**config.mk**
```make
export PLATFORM = asap7
export DESIGN_NAME = game_display_timing_flat
export DESIGN_NICKNAME = d
export VERILOG_FILES = /design/src/rtl/game_display_timing_if.sv /design/src/rtl/game_display_timing.sv /design/src/flat_wrapper.sv
export SDC_FILE = /design/constraint.sdc
export NUM_CORES = 1
export LEC_CHECK = 0
export BUFFER_PORTS_ARGS = -buffer_cell BUFx4_ASAP7_75t_R
export CAP_MARGIN = 20
export CORE_UTILIZATION = 64
export CORNER = BC
export CTS_CLUSTER_SIZE = 30
export DETAILED_ROUTE_END_ITERATION = 10
export PLACE_DENSITY = 0.95
export SYNTH_ARGS = -nofsm -noshare
export SYNTH_HDL_FRONTEND = slang
export SYNTH_SLANG_ARGS = --single-unit
```
**constraint.sdc**
```tcl
# times in ps, capacitances in fF
create_clock -name vga_pix_clk -period 365 [get_ports vga_pix_clk]
set_clock_uncertainty 10 [all_clocks]
set_input_delay 109.5 -clock vga_pix_clk [delete_from_list [all_inputs] [get_ports vga_pix_clk]]
set_output_delay 109.5 -clock vga_pix_clk [all_outputs]
set_load 1 [all_outputs]
```
**src/rtl/game_display_timing_if.sv**
```systemverilog
// Video timing bundle driven by game_display_timing.
// line_stb exists only when GAME_DISPLAY_TIMING_LINE_STB_EN is defined.
interface game_display_timing_if #(
    parameter int unsigned SX_W = 8,
    parameter int unsigned SY_W = 9
);
    logic            hsync;
    logic            vsync;
    logic            vga_de;
    logic            display_enabled;
    logic [SX_W-1:0] sx;
    logic [SY_W-1:0] sy;
    logic            game_pix_stb;
    logic            frame_stb;
`ifdef GAME_DISPLAY_TIMING_LINE_STB_EN
    logic            line_stb;
`endif

    modport master (
`ifdef GAME_DISPLAY_TIMING_LINE_STB_EN
        output line_stb,
`endif
        output hsync, vsync, vga_de, display_enabled, sx, sy, game_pix_stb, frame_stb
    );

    modport slave (
`ifdef GAME_DISPLAY_TIMING_LINE_STB_EN
        input line_stb,
`endif
        input hsync, vsync, vga_de, display_enabled, sx, sy, game_pix_stb, frame_stb
    );
endinterface

```
**src/rtl/game_display_timing.sv**
```systemverilog
// VGA raster timing with a scaled virtual game window; every output registered, 1-cycle latency.
// Optional feature macro: GAME_DISPLAY_TIMING_LINE_STB_EN adds line_stb (one pulse per game row).
module game_display_timing #(
    parameter int unsigned H_VISIBLE = 800,
    parameter int unsigned H_FRONT   = 40,
    parameter int unsigned H_SYNC    = 128,
    parameter int unsigned H_BACK    = 88,
    parameter int unsigned V_VISIBLE = 600,
    parameter int unsigned V_FRONT   = 1,
    parameter int unsigned V_SYNC    = 4,
    parameter int unsigned V_BACK    = 23,
    parameter int unsigned GAME_W    = 224,
    parameter int unsigned GAME_H    = 288,
    parameter int unsigned SCALE     = 2,
    parameter int unsigned H_OFFSET  = 176,
    parameter int unsigned V_OFFSET  = 12
) (
    input  logic                  vga_pix_clk,
    input  logic                  rst,
    game_display_timing_if.master vid
);
    localparam int unsigned H_TOTAL = H_VISIBLE + H_FRONT + H_SYNC + H_BACK;
    localparam int unsigned V_TOTAL = V_VISIBLE + V_FRONT + V_SYNC + V_BACK;
    localparam int unsigned HC_W    = $clog2(H_TOTAL);
    localparam int unsigned VC_W    = $clog2(V_TOTAL);
    localparam int unsigned SX_W    = (GAME_W > 1) ? $clog2(GAME_W) : 1;
    localparam int unsigned SY_W    = (GAME_H > 1) ? $clog2(GAME_H) : 1;
    localparam int unsigned SUB_W   = (SCALE > 1) ? $clog2(SCALE) : 1;

    localparam logic [HC_W-1:0] H_LAST   = HC_W'(H_TOTAL - 1);
    localparam logic [HC_W-1:0] H_DE_END = HC_W'(H_VISIBLE);
    localparam logic [HC_W-1:0] HS_FIRST = HC_W'(H_VISIBLE + H_FRONT);
    localparam logic [HC_W-1:0] HS_LAST  = HC_W'(H_VISIBLE + H_FRONT + H_SYNC - 1);
    localparam logic [HC_W-1:0] HW_FIRST = HC_W'(H_OFFSET);
    localparam logic [HC_W-1:0] HW_LAST  = HC_W'(H_OFFSET + GAME_W * SCALE - 1);
    localparam logic [VC_W-1:0] V_LAST   = VC_W'(V_TOTAL - 1);
    localparam logic [VC_W-1:0] V_DE_END = VC_W'(V_VISIBLE);
    localparam logic [VC_W-1:0] VS_FIRST = VC_W'(V_VISIBLE + V_FRONT);
    localparam logic [VC_W-1:0] VS_LAST  = VC_W'(V_VISIBLE + V_FRONT + V_SYNC - 1);
    localparam logic [VC_W-1:0] VW_FIRST = VC_W'(V_OFFSET);
    localparam logic [VC_W-1:0] VW_LAST  = VC_W'(V_OFFSET + GAME_H * SCALE - 1);
    localparam logic [SUB_W-1:0] SUB_LAST = SUB_W'(SCALE - 1);

    // Game window must fit inside the visible raster.
    if ((GAME_W * SCALE + H_OFFSET > H_VISIBLE) || (GAME_H * SCALE + V_OFFSET > V_VISIBLE)) begin : g_bad_window
        $fatal(1, "game_display_timing: game window exceeds visible area");
    end

    logic [HC_W-1:0]  hcount, hcount_n;
    logic [VC_W-1:0]  vcount, vcount_n;
    logic [SUB_W-1:0] hsub, hsub_n, vsub, vsub_n;
    logic [SX_W-1:0]  gx, gx_n;
    logic [SY_W-1:0]  gy, gy_n;
    logic             h_last, v_last, in_h, in_v, win, pix;

    // Next raster position; sub-pixel/game counters describe the current position and idle at 0 outside the window.
    always_comb begin
        h_last   = (hcount == H_LAST);
        v_last   = (vcount == V_LAST);
        in_h     = (hcount >= HW_FIRST) && (hcount <= HW_LAST);
        in_v     = (vcount >= VW_FIRST) && (vcount <= VW_LAST);
        win      = in_h && in_v;
        pix      = win && (hsub == '0) && (vsub == '0);
        hcount_n = h_last ? '0 : hcount + HC_W'(1);
        vcount_n = vcount;
        hsub_n   = '0;
        gx_n     = '0;
        vsub_n   = vsub;
        gy_n     = gy;
        if (in_h && (hcount != HW_LAST)) begin
            if (hsub == SUB_LAST) begin
                gx_n = gx + SX_W'(1);
            end else begin
                hsub_n = hsub + SUB_W'(1);
                gx_n   = gx;
            end
        end
        if (h_last) begin
            vcount_n = v_last ? '0 : vcount + VC_W'(1);
            vsub_n   = '0;
            gy_n     = '0;
            if (in_v && (vcount != VW_LAST)) begin
                if (vsub == SUB_LAST) begin
                    gy_n = gy + SY_W'(1);
                end else begin
                    vsub_n = vsub + SUB_W'(1);
                    gy_n   = gy;
                end
            end
        end
    end

    always_ff @(posedge vga_pix_clk) begin
        if (rst) begin
            hcount              <= '0;
            vcount              <= '0;
            hsub                <= '0;
            vsub                <= '0;
            gx                  <= '0;
            gy                  <= '0;
            vid.hsync           <= 1'b0;
            vid.vsync           <= 1'b0;
            vid.vga_de          <= 1'b0;
            vid.display_enabled <= 1'b0;
            vid.sx              <= '0;
            vid.sy              <= '0;
            vid.game_pix_stb    <= 1'b0;
            vid.frame_stb       <= 1'b0;
`ifdef GAME_DISPLAY_TIMING_LINE_STB_EN
            vid.line_stb        <= 1'b0;
`endif
        end else begin
            hcount              <= hcount_n;
            vcount              <= vcount_n;
            hsub                <= hsub_n;
            vsub                <= vsub_n;
            gx                  <= gx_n;
            gy                  <= gy_n;
            vid.hsync           <= (hcount >= HS_FIRST) && (hcount <= HS_LAST);
            vid.vsync           <= (vcount >= VS_FIRST) && (vcount <= VS_LAST);
            vid.vga_de          <= (hcount < H_DE_END) && (vcount < V_DE_END);
            vid.display_enabled <= win;
            vid.sx              <= win ? gx : '0;
            vid.sy              <= win ? gy : '0;
            vid.game_pix_stb    <= pix;
            vid.frame_stb       <= (hcount == '0) && (vcount == '0);
`ifdef GAME_DISPLAY_TIMING_LINE_STB_EN
            vid.line_stb        <= pix && (gx == '0);
`endif
        end
    end
endmodule

```
**src/flat_wrapper.sv**
```systemverilog
// flat-port wrapper written by rule: the top's interface ports become plain ports
module game_display_timing_flat 
#(
    parameter int unsigned H_VISIBLE = 800,
    parameter int unsigned H_FRONT   = 40,
    parameter int unsigned H_SYNC    = 128,
    parameter int unsigned H_BACK    = 88,
    parameter int unsigned V_VISIBLE = 600,
    parameter int unsigned V_FRONT   = 1,
    parameter int unsigned V_SYNC    = 4,
    parameter int unsigned V_BACK    = 23,
    parameter int unsigned GAME_W    = 224,
    parameter int unsigned GAME_H    = 288,
    parameter int unsigned SCALE     = 2,
    parameter int unsigned H_OFFSET  = 176,
    parameter int unsigned V_OFFSET  = 12
)
  (vga_pix_clk, rst, vid_hsync, vid_vsync, vid_vga_de, vid_display_enabled, vid_sx, vid_sy, vid_game_pix_stb, vid_frame_stb);
  game_display_timing_if #(.SX_W(($clog2(GAME_W))), .SY_W(($clog2(GAME_H)))) vid_i ();
  input  logic vga_pix_clk;
  input  logic rst;
  output wire logic [$bits(vid_i.hsync)-1:0] vid_hsync;
  output wire logic [$bits(vid_i.vsync)-1:0] vid_vsync;
  output wire logic [$bits(vid_i.vga_de)-1:0] vid_vga_de;
  output wire logic [$bits(vid_i.display_enabled)-1:0] vid_display_enabled;
  output wire logic [$bits(vid_i.sx)-1:0] vid_sx;
  output wire logic [$bits(vid_i.sy)-1:0] vid_sy;
  output wire logic [$bits(vid_i.game_pix_stb)-1:0] vid_game_pix_stb;
  output wire logic [$bits(vid_i.frame_stb)-1:0] vid_frame_stb;
  assign vid_hsync = vid_i.hsync;
  assign vid_vsync = vid_i.vsync;
  assign vid_vga_de = vid_i.vga_de;
  assign vid_display_enabled = vid_i.display_enabled;
  assign vid_sx = vid_i.sx;
  assign vid_sy = vid_i.sy;
  assign vid_game_pix_stb = vid_i.game_pix_stb;
  assign vid_frame_stb = vid_i.frame_stb;
  game_display_timing #(.H_VISIBLE(H_VISIBLE), .H_FRONT(H_FRONT), .H_SYNC(H_SYNC), .H_BACK(H_BACK), .V_VISIBLE(V_VISIBLE), .V_FRONT(V_FRONT), .V_SYNC(V_SYNC), .V_BACK(V_BACK), .GAME_W(GAME_W), .GAME_H(GAME_H), .SCALE(SCALE), .H_OFFSET(H_OFFSET), .V_OFFSET(V_OFFSET)) u_core (.vga_pix_clk(vga_pix_clk), .rst(rst), .vid(vid_i));
endmodule
```
==> results.md, run 1 <==
- Top-area cell type share of the netlist area: 0.4409
- Root Buffer: BUFx2
- Drt wl/cell: around 1.5 µm
- Clock latency on the worst-skew pair: 47 ps
- WL M4: 60 µm
- Worst-path clk slew: approximately 25 ps
- Final GP Congestion: between 0.5 and 0.6
- Worst hold margin: ~29 ps
- CP Launch Type: flip-flop
- Arr. time, crit path: around 320 ps
- Via Count: about 2,700
- Clock share of power: 0.414
- Drt initial violations: between 90 and 100
- Slew margin rel.: 0.6281
- Yosys top cell by area: DFFHQNx1
- Io pins: 25
- Setup slack after layout: ~74 ps
- HPWL Detailed: 440.6 µm
- Sequential power share: 0.566
- Outcome: complete, no violations
- Final Max Slew Viols: 0
- Post-CTS Resized: 0
- Netlist Area Pre-Place: ~42 µm²
- Antenna Nets Post-Route: 0
- Residual DRC: 0
- RSZ-0062 raised after global routing: no
- N_diodes: 0
- Power share of the combinational group: 0.021
- Vias in the first global route: around 2,500
- Worst Max-Slew Pin Slew: between 100 and 150 ps
- First drt pass iteration count: 2
- Final worst path period need: a little under 300 ps
- CP peak stage delay: between 70 and 80 ps
- Setup TNS: 0 ps
- Crit path max-delay cell type: OR5x1
- Vias per cell: ~6.7
- Area growth from synthesis to layout: 10.88%
- CP required: a little under 400 ps
- Worst setup EP type: flip-flop
- Core box area: between 60 and 70 µm²
- Internal: 0.0003507 W
- Dpl ws: ~75 ps
- Full die area: 101.4 µm²
- Syn nets: 319
- Sw Pwr: approximately 0.00011 W
- Worst Path Buf+Inv: 0
- Die height: between 10 and 15 µm
- Hold Crit Class: reg2reg
- H-tree depth: 3
- CTS tree: built
- Yosys warns: 1
- Syn Inst Count: 317
- Netlist cell types: 27
- Setup CP Type: reg2reg
- Peak supply drop: about 2.3 mV
- Ranking of synthesized cells by area: DFFHQNx1, NOR2x1, AND3x1
- Gr usage total: 0.08000
- Layout Utilization: 0.7384
- FF+latch count, synth: 63
- Hold Violations, Final: 0
- FMAX: roughly 3400 MHz
- Switching Fraction: 0.2426
- Leak Pwr: roughly 28 nW
- M2 wire length: 229 µm
- Critical path's top delay family: simple AND/OR/NAND/NOR gates
- Crit Path Max Fanout: 21
- Clk sink count: 63
- Hold-fix buffers, CTS: 0
- Final setup viols: 0
- Site row count: 29
- Number of port buffers: 24
- Layout Nets: approximately 340
- Period utilization: 0.7986
- CTS Buffer Depth: 2
- Postcts setup bufs: 0
- Worst path most repeated cell: OR5x1
- Share of cells above drive strength 1: 0.2836
- Chip Width: 10.07 µm
- Post-Route WL: between 600 and 700 µm
- CTS Buf Count: 9
- Initial core utilization: 0.6659
- Largest net degree at the start of global routing: 22
- Critical-path cell list: OR5x1, OR5x1, OR5x1, XOR2x2, AND2x2
- Average cell area after synthesis: between 0.1 and 0.15 µm²
- Cell Pwr Density: around 10,000 nW/µm²
- First-pass GRT wire length: ~1000 µm
- Max_cap viols: 0
- M3 WL: 307 µm
- Total grt overflow: 0
- Seq/Total Area, Yosys: 0.4409
==> through the flow <==
stage,cells,area [µm²],total power [W]
floorplan,317,41.67,0.0002793
global placement,384,44.54,0.0002819
detailed placement,384,44.54,0.0002821
CTS,400,46.20,0.0004637
global route,400,46.20,0.0004727
finish,400,46.20,0.0004631
==> cells in the mapped netlist <==
library cell,count
OR5x1,8
BUFx4f,1
AND3x1,24
AO21x2,1
AND5x1,5
AOI21x1,10
BUFx2,13
NAND2x1,17
INVx1,37
BUFx6f,2
DFFHQNx1,63
OA211x2,4
XNOR2x2,3
OR4x1,11
AO211x2,2
OR3x1,12
XOR2x2,8
AND2x2,19
XNOR2x1,1
AOI211x1,1
NAND3x1,1
OR2x2,10
NOR2x1,31
AND4x1,9
AO21x1,9
OA21x2,9
OAI21x1,6
==> flip-flops by register name, summed over array words and instances (netlist names) <==
| name | cells |
|---|---|
| u_core.hcount | 11 |
| u_core.vcount | 10 |
| u_core.gy | 9 |
| u_core.vid.sy | 9 |
| u_core.gx | 8 |
| u_core.vid.sx | 8 |
| u_core.hsub | 1 |
| u_core.vid.display_enabled | 1 |
| u_core.vid.frame_stb | 1 |
| u_core.vid.game_pix_stb | 1 |
| u_core.vid.hsync | 1 |
| u_core.vid.vga_de | 1 |
| u_core.vid.vsync | 1 |
| u_core.vsub | 1 |
==> layout make-up <==
cell class              count  area (µm²)
fillers                   283       16.37
flip-flops and latches     63       18.37
inverters                  37       1.618
clock inverters             5      0.4520
well taps                  58       1.691
repair buffers             25       2.537
multi-input cells         201       20.32
clock buffers              11       1.210
==> power by group through the flow <==
stage / combinational (W) / clock (W) / sequential [W]
after floorplan: 0.00000698 / 0 / 0.000272
after global placement: 0.00000946 / 0 / 0.000272
after detailed placement: 0.00000956 / 0 / 0.000273
after CTS: 0.00000963 / 0.000192 / 0.000262
after global routing: 0.00000995 / 0.000201 / 0.000262
final: 0.00000961 / 0.000192 / 0.000262
==> per-layer routing <==
metal / GRT usage / vias to the layer above / share of wire
M1: - / 1104 / -
M7: 0 / - / 0
M4: 0.03122 / 27 / 0.097
M2: 0.1647 / 1410 / 0.37
M3: 0.1614 / 154 / 0.50
M5: 0.03339 / 0 / 0.029
M6: 0 / 0 / 0
==> placed cells by master, fill, tap and decap left out, types with 9 or more instances in the layout <==
| master | Yosys | layout |
|---|---|---|
| OR4x1 | 11 | 11 |
| OR2x2 | 10 | 10 |
| AO21x1 | 9 | 9 |
| AOI21x1 | 10 | 10 |
| BUFx2 | 13 | 9 |
| DFFHQNx1 | 63 | 63 |
| AND2x2 | 19 | 19 |
| AND4x1 | 9 | 9 |
| OR3x1 | 12 | 12 |
| AND3x1 | 24 | 24 |
| NOR2x1 | 31 | 31 |
| BUFx4 | 0 | 24 |
| OA21x2 | 9 | 9 |
| INVx1 | 37 | 37 |
| NAND2x1 | 17 | 17 |
==> final timing paths <==
check                   startpoint               end  slack [ps]  cells after the start
setup / recovery  u_core.hcount[0]  u_core.vcount[9]          74                      5
hold / removal        u_core.gx[7]  u_core.vid.sx[7]          29                      1
setup reg to reg  u_core.hcount[0]  u_core.vcount[9]          74                      5
hold reg to reg       u_core.gx[7]  u_core.vid.sx[7]          29                      1
==> kinds of logic after synthesis <==
kind of cell / synth area share
AND/OR/NAND/NOR: 0.3265
flip-flops: 0.4409
buffers and inverters: 0.07138
AO/OA/AOI/OAI: 0.1148
XOR/XNOR: 0.04654
Power figures use the tool's default switching activity.
==> run 2: changes to the inputs <==
ABC_AREA = 1   (was not set)
CORE_UTILIZATION = 54   (was 64)
PLACE_DENSITY = 0.86   (was 0.95)
clock period = 240 ps   (was 365 ps; I/O delays follow)
==> run 2 against run 1 <==
  * Worst setup slack worse by 58 ps
  * Sequential power is 51% higher
  * Largest cell class unchanged
  * Final cell count rose by 25%
  * Largest power group unchanged
  * Critical endpoint is now u_core.gy[2]
==> results.md, run 2 <==
- Outcome: complete, no violations
- CP Launch Point: u_core.vcount[9]
- Clock share of power: 0.446
- Hold Crit Class: reg2reg
- Critical-path cell list: NOR2x1, INVx1, NOR2x1, NAND3x1, NAND2x2, OAI21x1, BUFx3, NAND2x1, AOI21x1
- Dpl ws: roughly 19 ps
- Leak Pwr: roughly 34 nW
- Yosys warns: 1
- Core box area: roughly 85 µm²
- Top_reg_cell synth: DFFHQNx1
- Setup CP Type: reg2reg
- Drt initial violations: between 60 and 70
- Site row count: 34
- Sequential power share: 0.526
- Average cell area after synthesis: about 0.12 µm²
- Top-area cell type share of the netlist area: 0.3911
- Commonest non-fill, non-tap cell in the layout: INVx1
- Largest register by flop count: u_core.hcount
- Setup TNS: 0 ps
- N_diodes: 0
- CTS Buffer Depth: 2
- Postcts setup bufs: 0
- Vias per cell: roughly 6.1
- Total grt overflow: 0
- Share of cells above drive strength 1: 0.2199
- Slew margin rel.: 0.8228
- Worst R2R Start: u_core.vcount[9]
- CP peak stage delay: 57 ps
- Chip Width: roughly 11 µm
- Sw Pwr: 0.0001667 W
- Layout Nets: 429
- CP required: roughly 270 ps
- Seq/Total Area, Yosys: 0.3911
- Peak supply drop: around 4.9 mV
- RSZ-0062 raised after global routing: no
- Gr usage total: 0.07672
- Reg area: about 18 µm²
- Die height: approximately 11 µm
- Final worst path period need: around 220 ps
- List of most frequent post-synthesis cells: INVx1, DFFHQNx1, NAND2x1, NOR2x1, AND3x1
- Worst path most repeated cell: NOR2x1
- Crit path max-delay cell type: DFFHQNx1
- H-tree depth: 3
- Synth async-reset ratio: 0
- Full die area: between 100 and 150 µm²
- Initial core utilization: 0.5510
- CP Launch Type: flip-flop
- Root Buffer: BUFx2
- Power share of the combinational group: 0.028
- First drt pass iteration count: 2
- Period utilization: 0.9347
- Post-Route WL: just over 700 µm
- Max reg flops: 11
- Worst-path clk slew: around 24 ps
- Clock latency on the worst-skew pair: 47 ps
- Antenna Nets Post-Route: 0
- Most frequent cells in the layout: INVx1, DFFHQNx1, NAND2x1
- Io pins: 25
- HPWL Detailed: around 540 µm
- Final setup viols: 0
- Final GP Congestion: between 0.5 and 0.6
- Netlist Area Pre-Place: between 40 and 50 µm²
- Worst Max-Slew Pin Slew: between 50 and 60 ps
- Hold-fix buffers, CTS: 0
- Post-CTS Resized: 0
- Max_cap viols: 0
- Setup slack after layout: about 16 ps
- Worst reg-to-reg setup slack: approximately 16 ps
- Arr. time, crit path: approximately 250 ps
- Via Count: between 3,000 and 4,000
- Number of port buffers: 24
- Clk sink count: 63
- Top flop regs: u_core.hcount x11, u_core.vcount x10
- Residual DRC: 0
- Syn nets: 389
- Filler cells: 437
- Hold Violations, Final: 0
- Ranking of synthesized cells by area: DFFHQNx1, NAND2x1, NOR2x1
- Largest net degree at the start of global routing: 19
- Hold path startpoint: u_core.hcount[10]
- Crit Path Max Fanout: 6
- Most common cell in the netlist: INVx1
- Area growth from synthesis to layout: 14.40%
- Multi-input logic area: between 20 and 25 µm²
- CTS Buf Count: 9
- Yosys top cell by area: DFFHQNx1
- Syn Inst Count: about 390
- Cell Pwr Density: 14,010 nW/µm²
- Vias in the first global route: about 3,000
- Final Max Slew Viols: 0
- Switching Fraction: 0.2214
- Netlist cell types: 29
- CTS tree: built
- Internal: 0.0005861 W
- Worst setup EP type: flip-flop
- Drt wl/cell: ~1.4 µm
- FF+latch count, synth: 63
- First-pass GRT wire length: roughly 1300 µm
- FMAX: about 4500 MHz
## run 2: worst max-delay path: cells and delay by family, from the launching register on
| kind | cells | cell delay [ps] |
|---|---|---|
| simple gates | 5 | 71 |
| flops | 1 | 57 |
| compound gates | 2 | 36 |
| buf+inv | 2 | 36 |
## run 2: routing by layer
metal  global-route usage  share of wire  wire [µm]  vias to the layer above
M5                0.02965          0.028         20                        0
M6                      0              0          0                        0
M2                 0.1665           0.39        278                     1624
M4                0.02056          0.082         59                       22
M1                      -              -          -                     1286
M3                 0.1570           0.50        363                      126
M7                      0              0          0                        -
## run 2: cell type report
type,count,share of cell area
Timing Repair Buffer,41,0.07325
Clock inverter,3,0.004069
Clock buffer,13,0.03201
Tap cell,68,0.03690
Multi-Input combinational cell,242,0.4539
Sequential cell,63,0.3418
Inverter,70,0.05806
## run 2: power by group through the flow
| stage | sequential [W] | clock (W) | combinational [W] |
|---|---|---|---|
| 4_1_cts | 0.000396 | 0.000337 | 0.0000214 |
| 2_1_floorplan | 0.000413 | 0 | 0.0000142 |
| 3_5_place_dp | 0.000412 | 0 | 0.0000213 |
| 5_1_grt | 0.000396 | 0.000351 | 0.0000222 |
| 6_report | 0.000396 | 0.000336 | 0.0000212 |
| 3_3_place_gp | 0.000412 | 0 | 0.0000212 |
## run 2: stage by stage
step                utilization  power [W]  instance area [µm²]  hold slack (ps)  std cells
detailed placement       0.6076  0.0004337                51.80            34.72        484
floorplan                     -  0.0004276                46.99            31.47        387
finish                   0.6303  0.0007528                53.74            34.86        500
global placement         0.6076  0.0004335                51.80            34.21        484
global route             0.6303  0.0007701                53.74            36.02        500
CTS                      0.6303  0.0007541                53.74            35.13        500
## run 2: final timing paths
kind	depth (start not counted)	to
max	9	u_core.gy[2]
min	1	u_core.hcount[10]
max reg2reg	9	u_core.gy[2]
min reg2reg	1	u_core.hcount[10]
## run 2: logic make-up after synthesis
family	after synthesis	synth area share
buffers and inverters	82	0.08970
and+or+nand+nor	181	0.3637
xor gates and xnor gates	12	0.04097
AOI/OAI and AO/OA	49	0.1145
DFF	63	0.3911
==> run 3: changes to the inputs <==
CAP_MARGIN = 10   (was 20)
CORE_UTILIZATION = 56   (was 54)
CTS_BUF_LIST = BUFx8_ASAP7_75t_R   (was not set)
PLACE_DENSITY = 0.89   (was 0.86)
==> run 3 against run 2 <==
  * Flip-flop and latch count unchanged
  * Worst setup slack worse by 0.29 ps
  * Sequential share of layout area fell by 0.14 points
  * Total power up 5.4%
  * First-iteration DRC count grew 18%
  * Final cell count fell by 1.0%
  * Core utilization grew 3.3 points
  * Critical endpoint is now u_core.gy[6]
==> results.md, run 3 (synthesis results as in run 2) <==
- Via Count: about 3,000
- Cell area after layout: approximately 54 µm²
- Max_cap viols: 0
- Worst reg-to-reg setup slack: between 15 and 20 ps
- Die height: around 11 µm
- Hold Path Depth: 1
- Drt initial violations: 80
- Critical-path cell list: NOR2x1, INVx1, NOR2x1, NAND3x1, NAND2x2, OAI21x1, BUFx3, NAND2x1, AOI21x1
- Most frequent cells in the layout: INVx1, DFFHQNx1, NAND2x1
- Peak supply drop: roughly 5.8 mV
- HPWL Detailed: 549.9 µm
- Vias per cell: about 6
- Filler cells: 385
- Largest register by flop count: u_core.hcount
- CTS tree: built
- CP required: about 260 ps
- FMAX: about 4500 MHz
- Vias in the first global route: 2,914
- Clock latency on the worst-skew pair: about 40 ps
- Setup slack after layout: ~15 ps
- Slew margin rel.: 0.8224
- Reg2reg end: u_core.gy[6]
- RSZ-0062 raised after global routing: no
- Top flop regs: u_core.hcount x11, u_core.vcount x10
- Setup CP Type: reg2reg
- Hold Violations, Final: 0
- Final GP Congestion: ~0.54
- Total grt overflow: 0
- Final setup viols: 0
- Commonest non-fill, non-tap cell in the layout: INVx1
- Area growth from synthesis to layout: 14.87%
- Max reg flops: 11
- Crit path max-delay cell type: DFFHQNx1
- Hold EP: u_core.hcount[10]
- Cell Pwr Density: approximately 15,000 nW/µm²
- First-pass GRT wire length: 1234 µm
- Layout Utilization: 0.6636
- Final Max Slew Viols: 0
- Initial core utilization: 0.5777
- Antenna Nets Post-Route: 0
- M2 wire length: 265 µm
- N_diodes: 0
- Crit Path Max Fanout: 6
- Largest net degree at the start of global routing: 19
- First drt pass iteration count: 3
- Worst path most repeated cell: NOR2x1
- Hold-fix buffers, CTS: 0
- Postcts setup bufs: 0
- Io pins: 25
- Core box area: 81.31 µm²
- Drt wl/cell: 1.459 µm
- CP peak stage delay: between 50 and 60 ps
- Setup TNS: 0 ps
- Hold Crit Class: reg2reg
- Chip Width: between 10 and 15 µm
- Outcome: complete, no violations
- Hold path startpoint: u_core.hcount[10]
- CP Launch Type: flip-flop
- Final worst path period need: ~220 ps
- Worst Max-Slew Pin Slew: roughly 57 ps
- H-tree depth: 3
- Worst setup EP type: flip-flop
- Site row count: 33
- Post-Route WL: approximately 720 µm
- Full die area: approximately 120 µm²
- Layout Nets: ~430
- Worst-path clk slew: 12 ps
- Arr. time, crit path: 242 ps
- CTS Buf Count: 9
- Root Buffer: BUFx8
- Post-CTS Resized: 0
- Clk sink count: 63
- Dpl ws: 17.18 ps
- Placed Area: a little over 50 µm²
- M3 WL: about 370 µm
- Number of port buffers: 24
- Period utilization: 0.9359
- Reg2reg path depth: 9
- WL M4: around 68 µm
- Leak Pwr: between 30 and 40 nW
- Share of cells above drive strength 1: 0.2145
- Residual DRC: 0
- Gr usage total: 0.07588
- CTS Buffer Depth: 2
- Worst R2R Start: u_core.vcount[9]
[run 3: report_power, final]
| group | total (W) | internal (W) | leakage, nW | switching [W] |
|---|---|---|---|---|
| Clock | 0.000374 | 0.000192 | 1.91 | 0.000182 |
| Combinational | 0.0000192 | 0.00000834 | 21.8 | 0.0000109 |
| Sequential | 0.000401 | 0.000399 | 10.4 | 0.00000210 |
[run 3: per-layer routing]
metal  GRT usage  up-vias  part of all wire
M4       0.02515       16             0.094
M2        0.1521     1528              0.37
M7             0        -                 0
M3        0.1661      146              0.52
M6             0        0                 0
M5       0.02307        0             0.021
M1             -     1280                 -
[run 3: area by class of cell]
cell class,instances,area [µm²],area share
clock buffers,9,1.575,0.02918
clock inverters,7,0.9040,0.01675
inverters,70,3.120,0.05782
multi-input cells,242,24.39,0.4520
flip-flops and latches,63,18.37,0.3404
well taps,66,1.925,0.03567
repair buffers,38,3.674,0.06809
[run 3: per-stage QoR]
stage / power (W) / instances / hold slack, ps
finish: 0.0007935 / 495 / 35.62
global route: 0.0008085 / 495 / 36.79
CTS: 0.0007952 / 495 / 35.49
detailed placement: 0.0004324 / 479 / 35.17
global placement: 0.0004323 / 479 / 33.87
floorplan: 0.0004276 / 387 / 31.47
[run 3: worst max-delay path by stage]
stage	cells past startpoint	from	end	slack, ps
after floorplan	9	rst	u_core.vid.sy[6]	1
after global placement	8	rst	u_core.vid.sy[2]	21
after global routing	9	u_core.vcount[9]	u_core.gy[6]	7
after detailed placement	8	u_core.hcount[1]	u_core.gy[8]	17
final	9	u_core.vcount[9]	u_core.gy[6]	15
after CTS	9	u_core.vcount[9]	u_core.gy[6]	16
[run 3: critical path, delay by kind of cell (launching register included)]
kind	cells	cell delay (ps)
flops	1	54
compound gates	2	37
simple gates	5	72
buf+inv	2	36
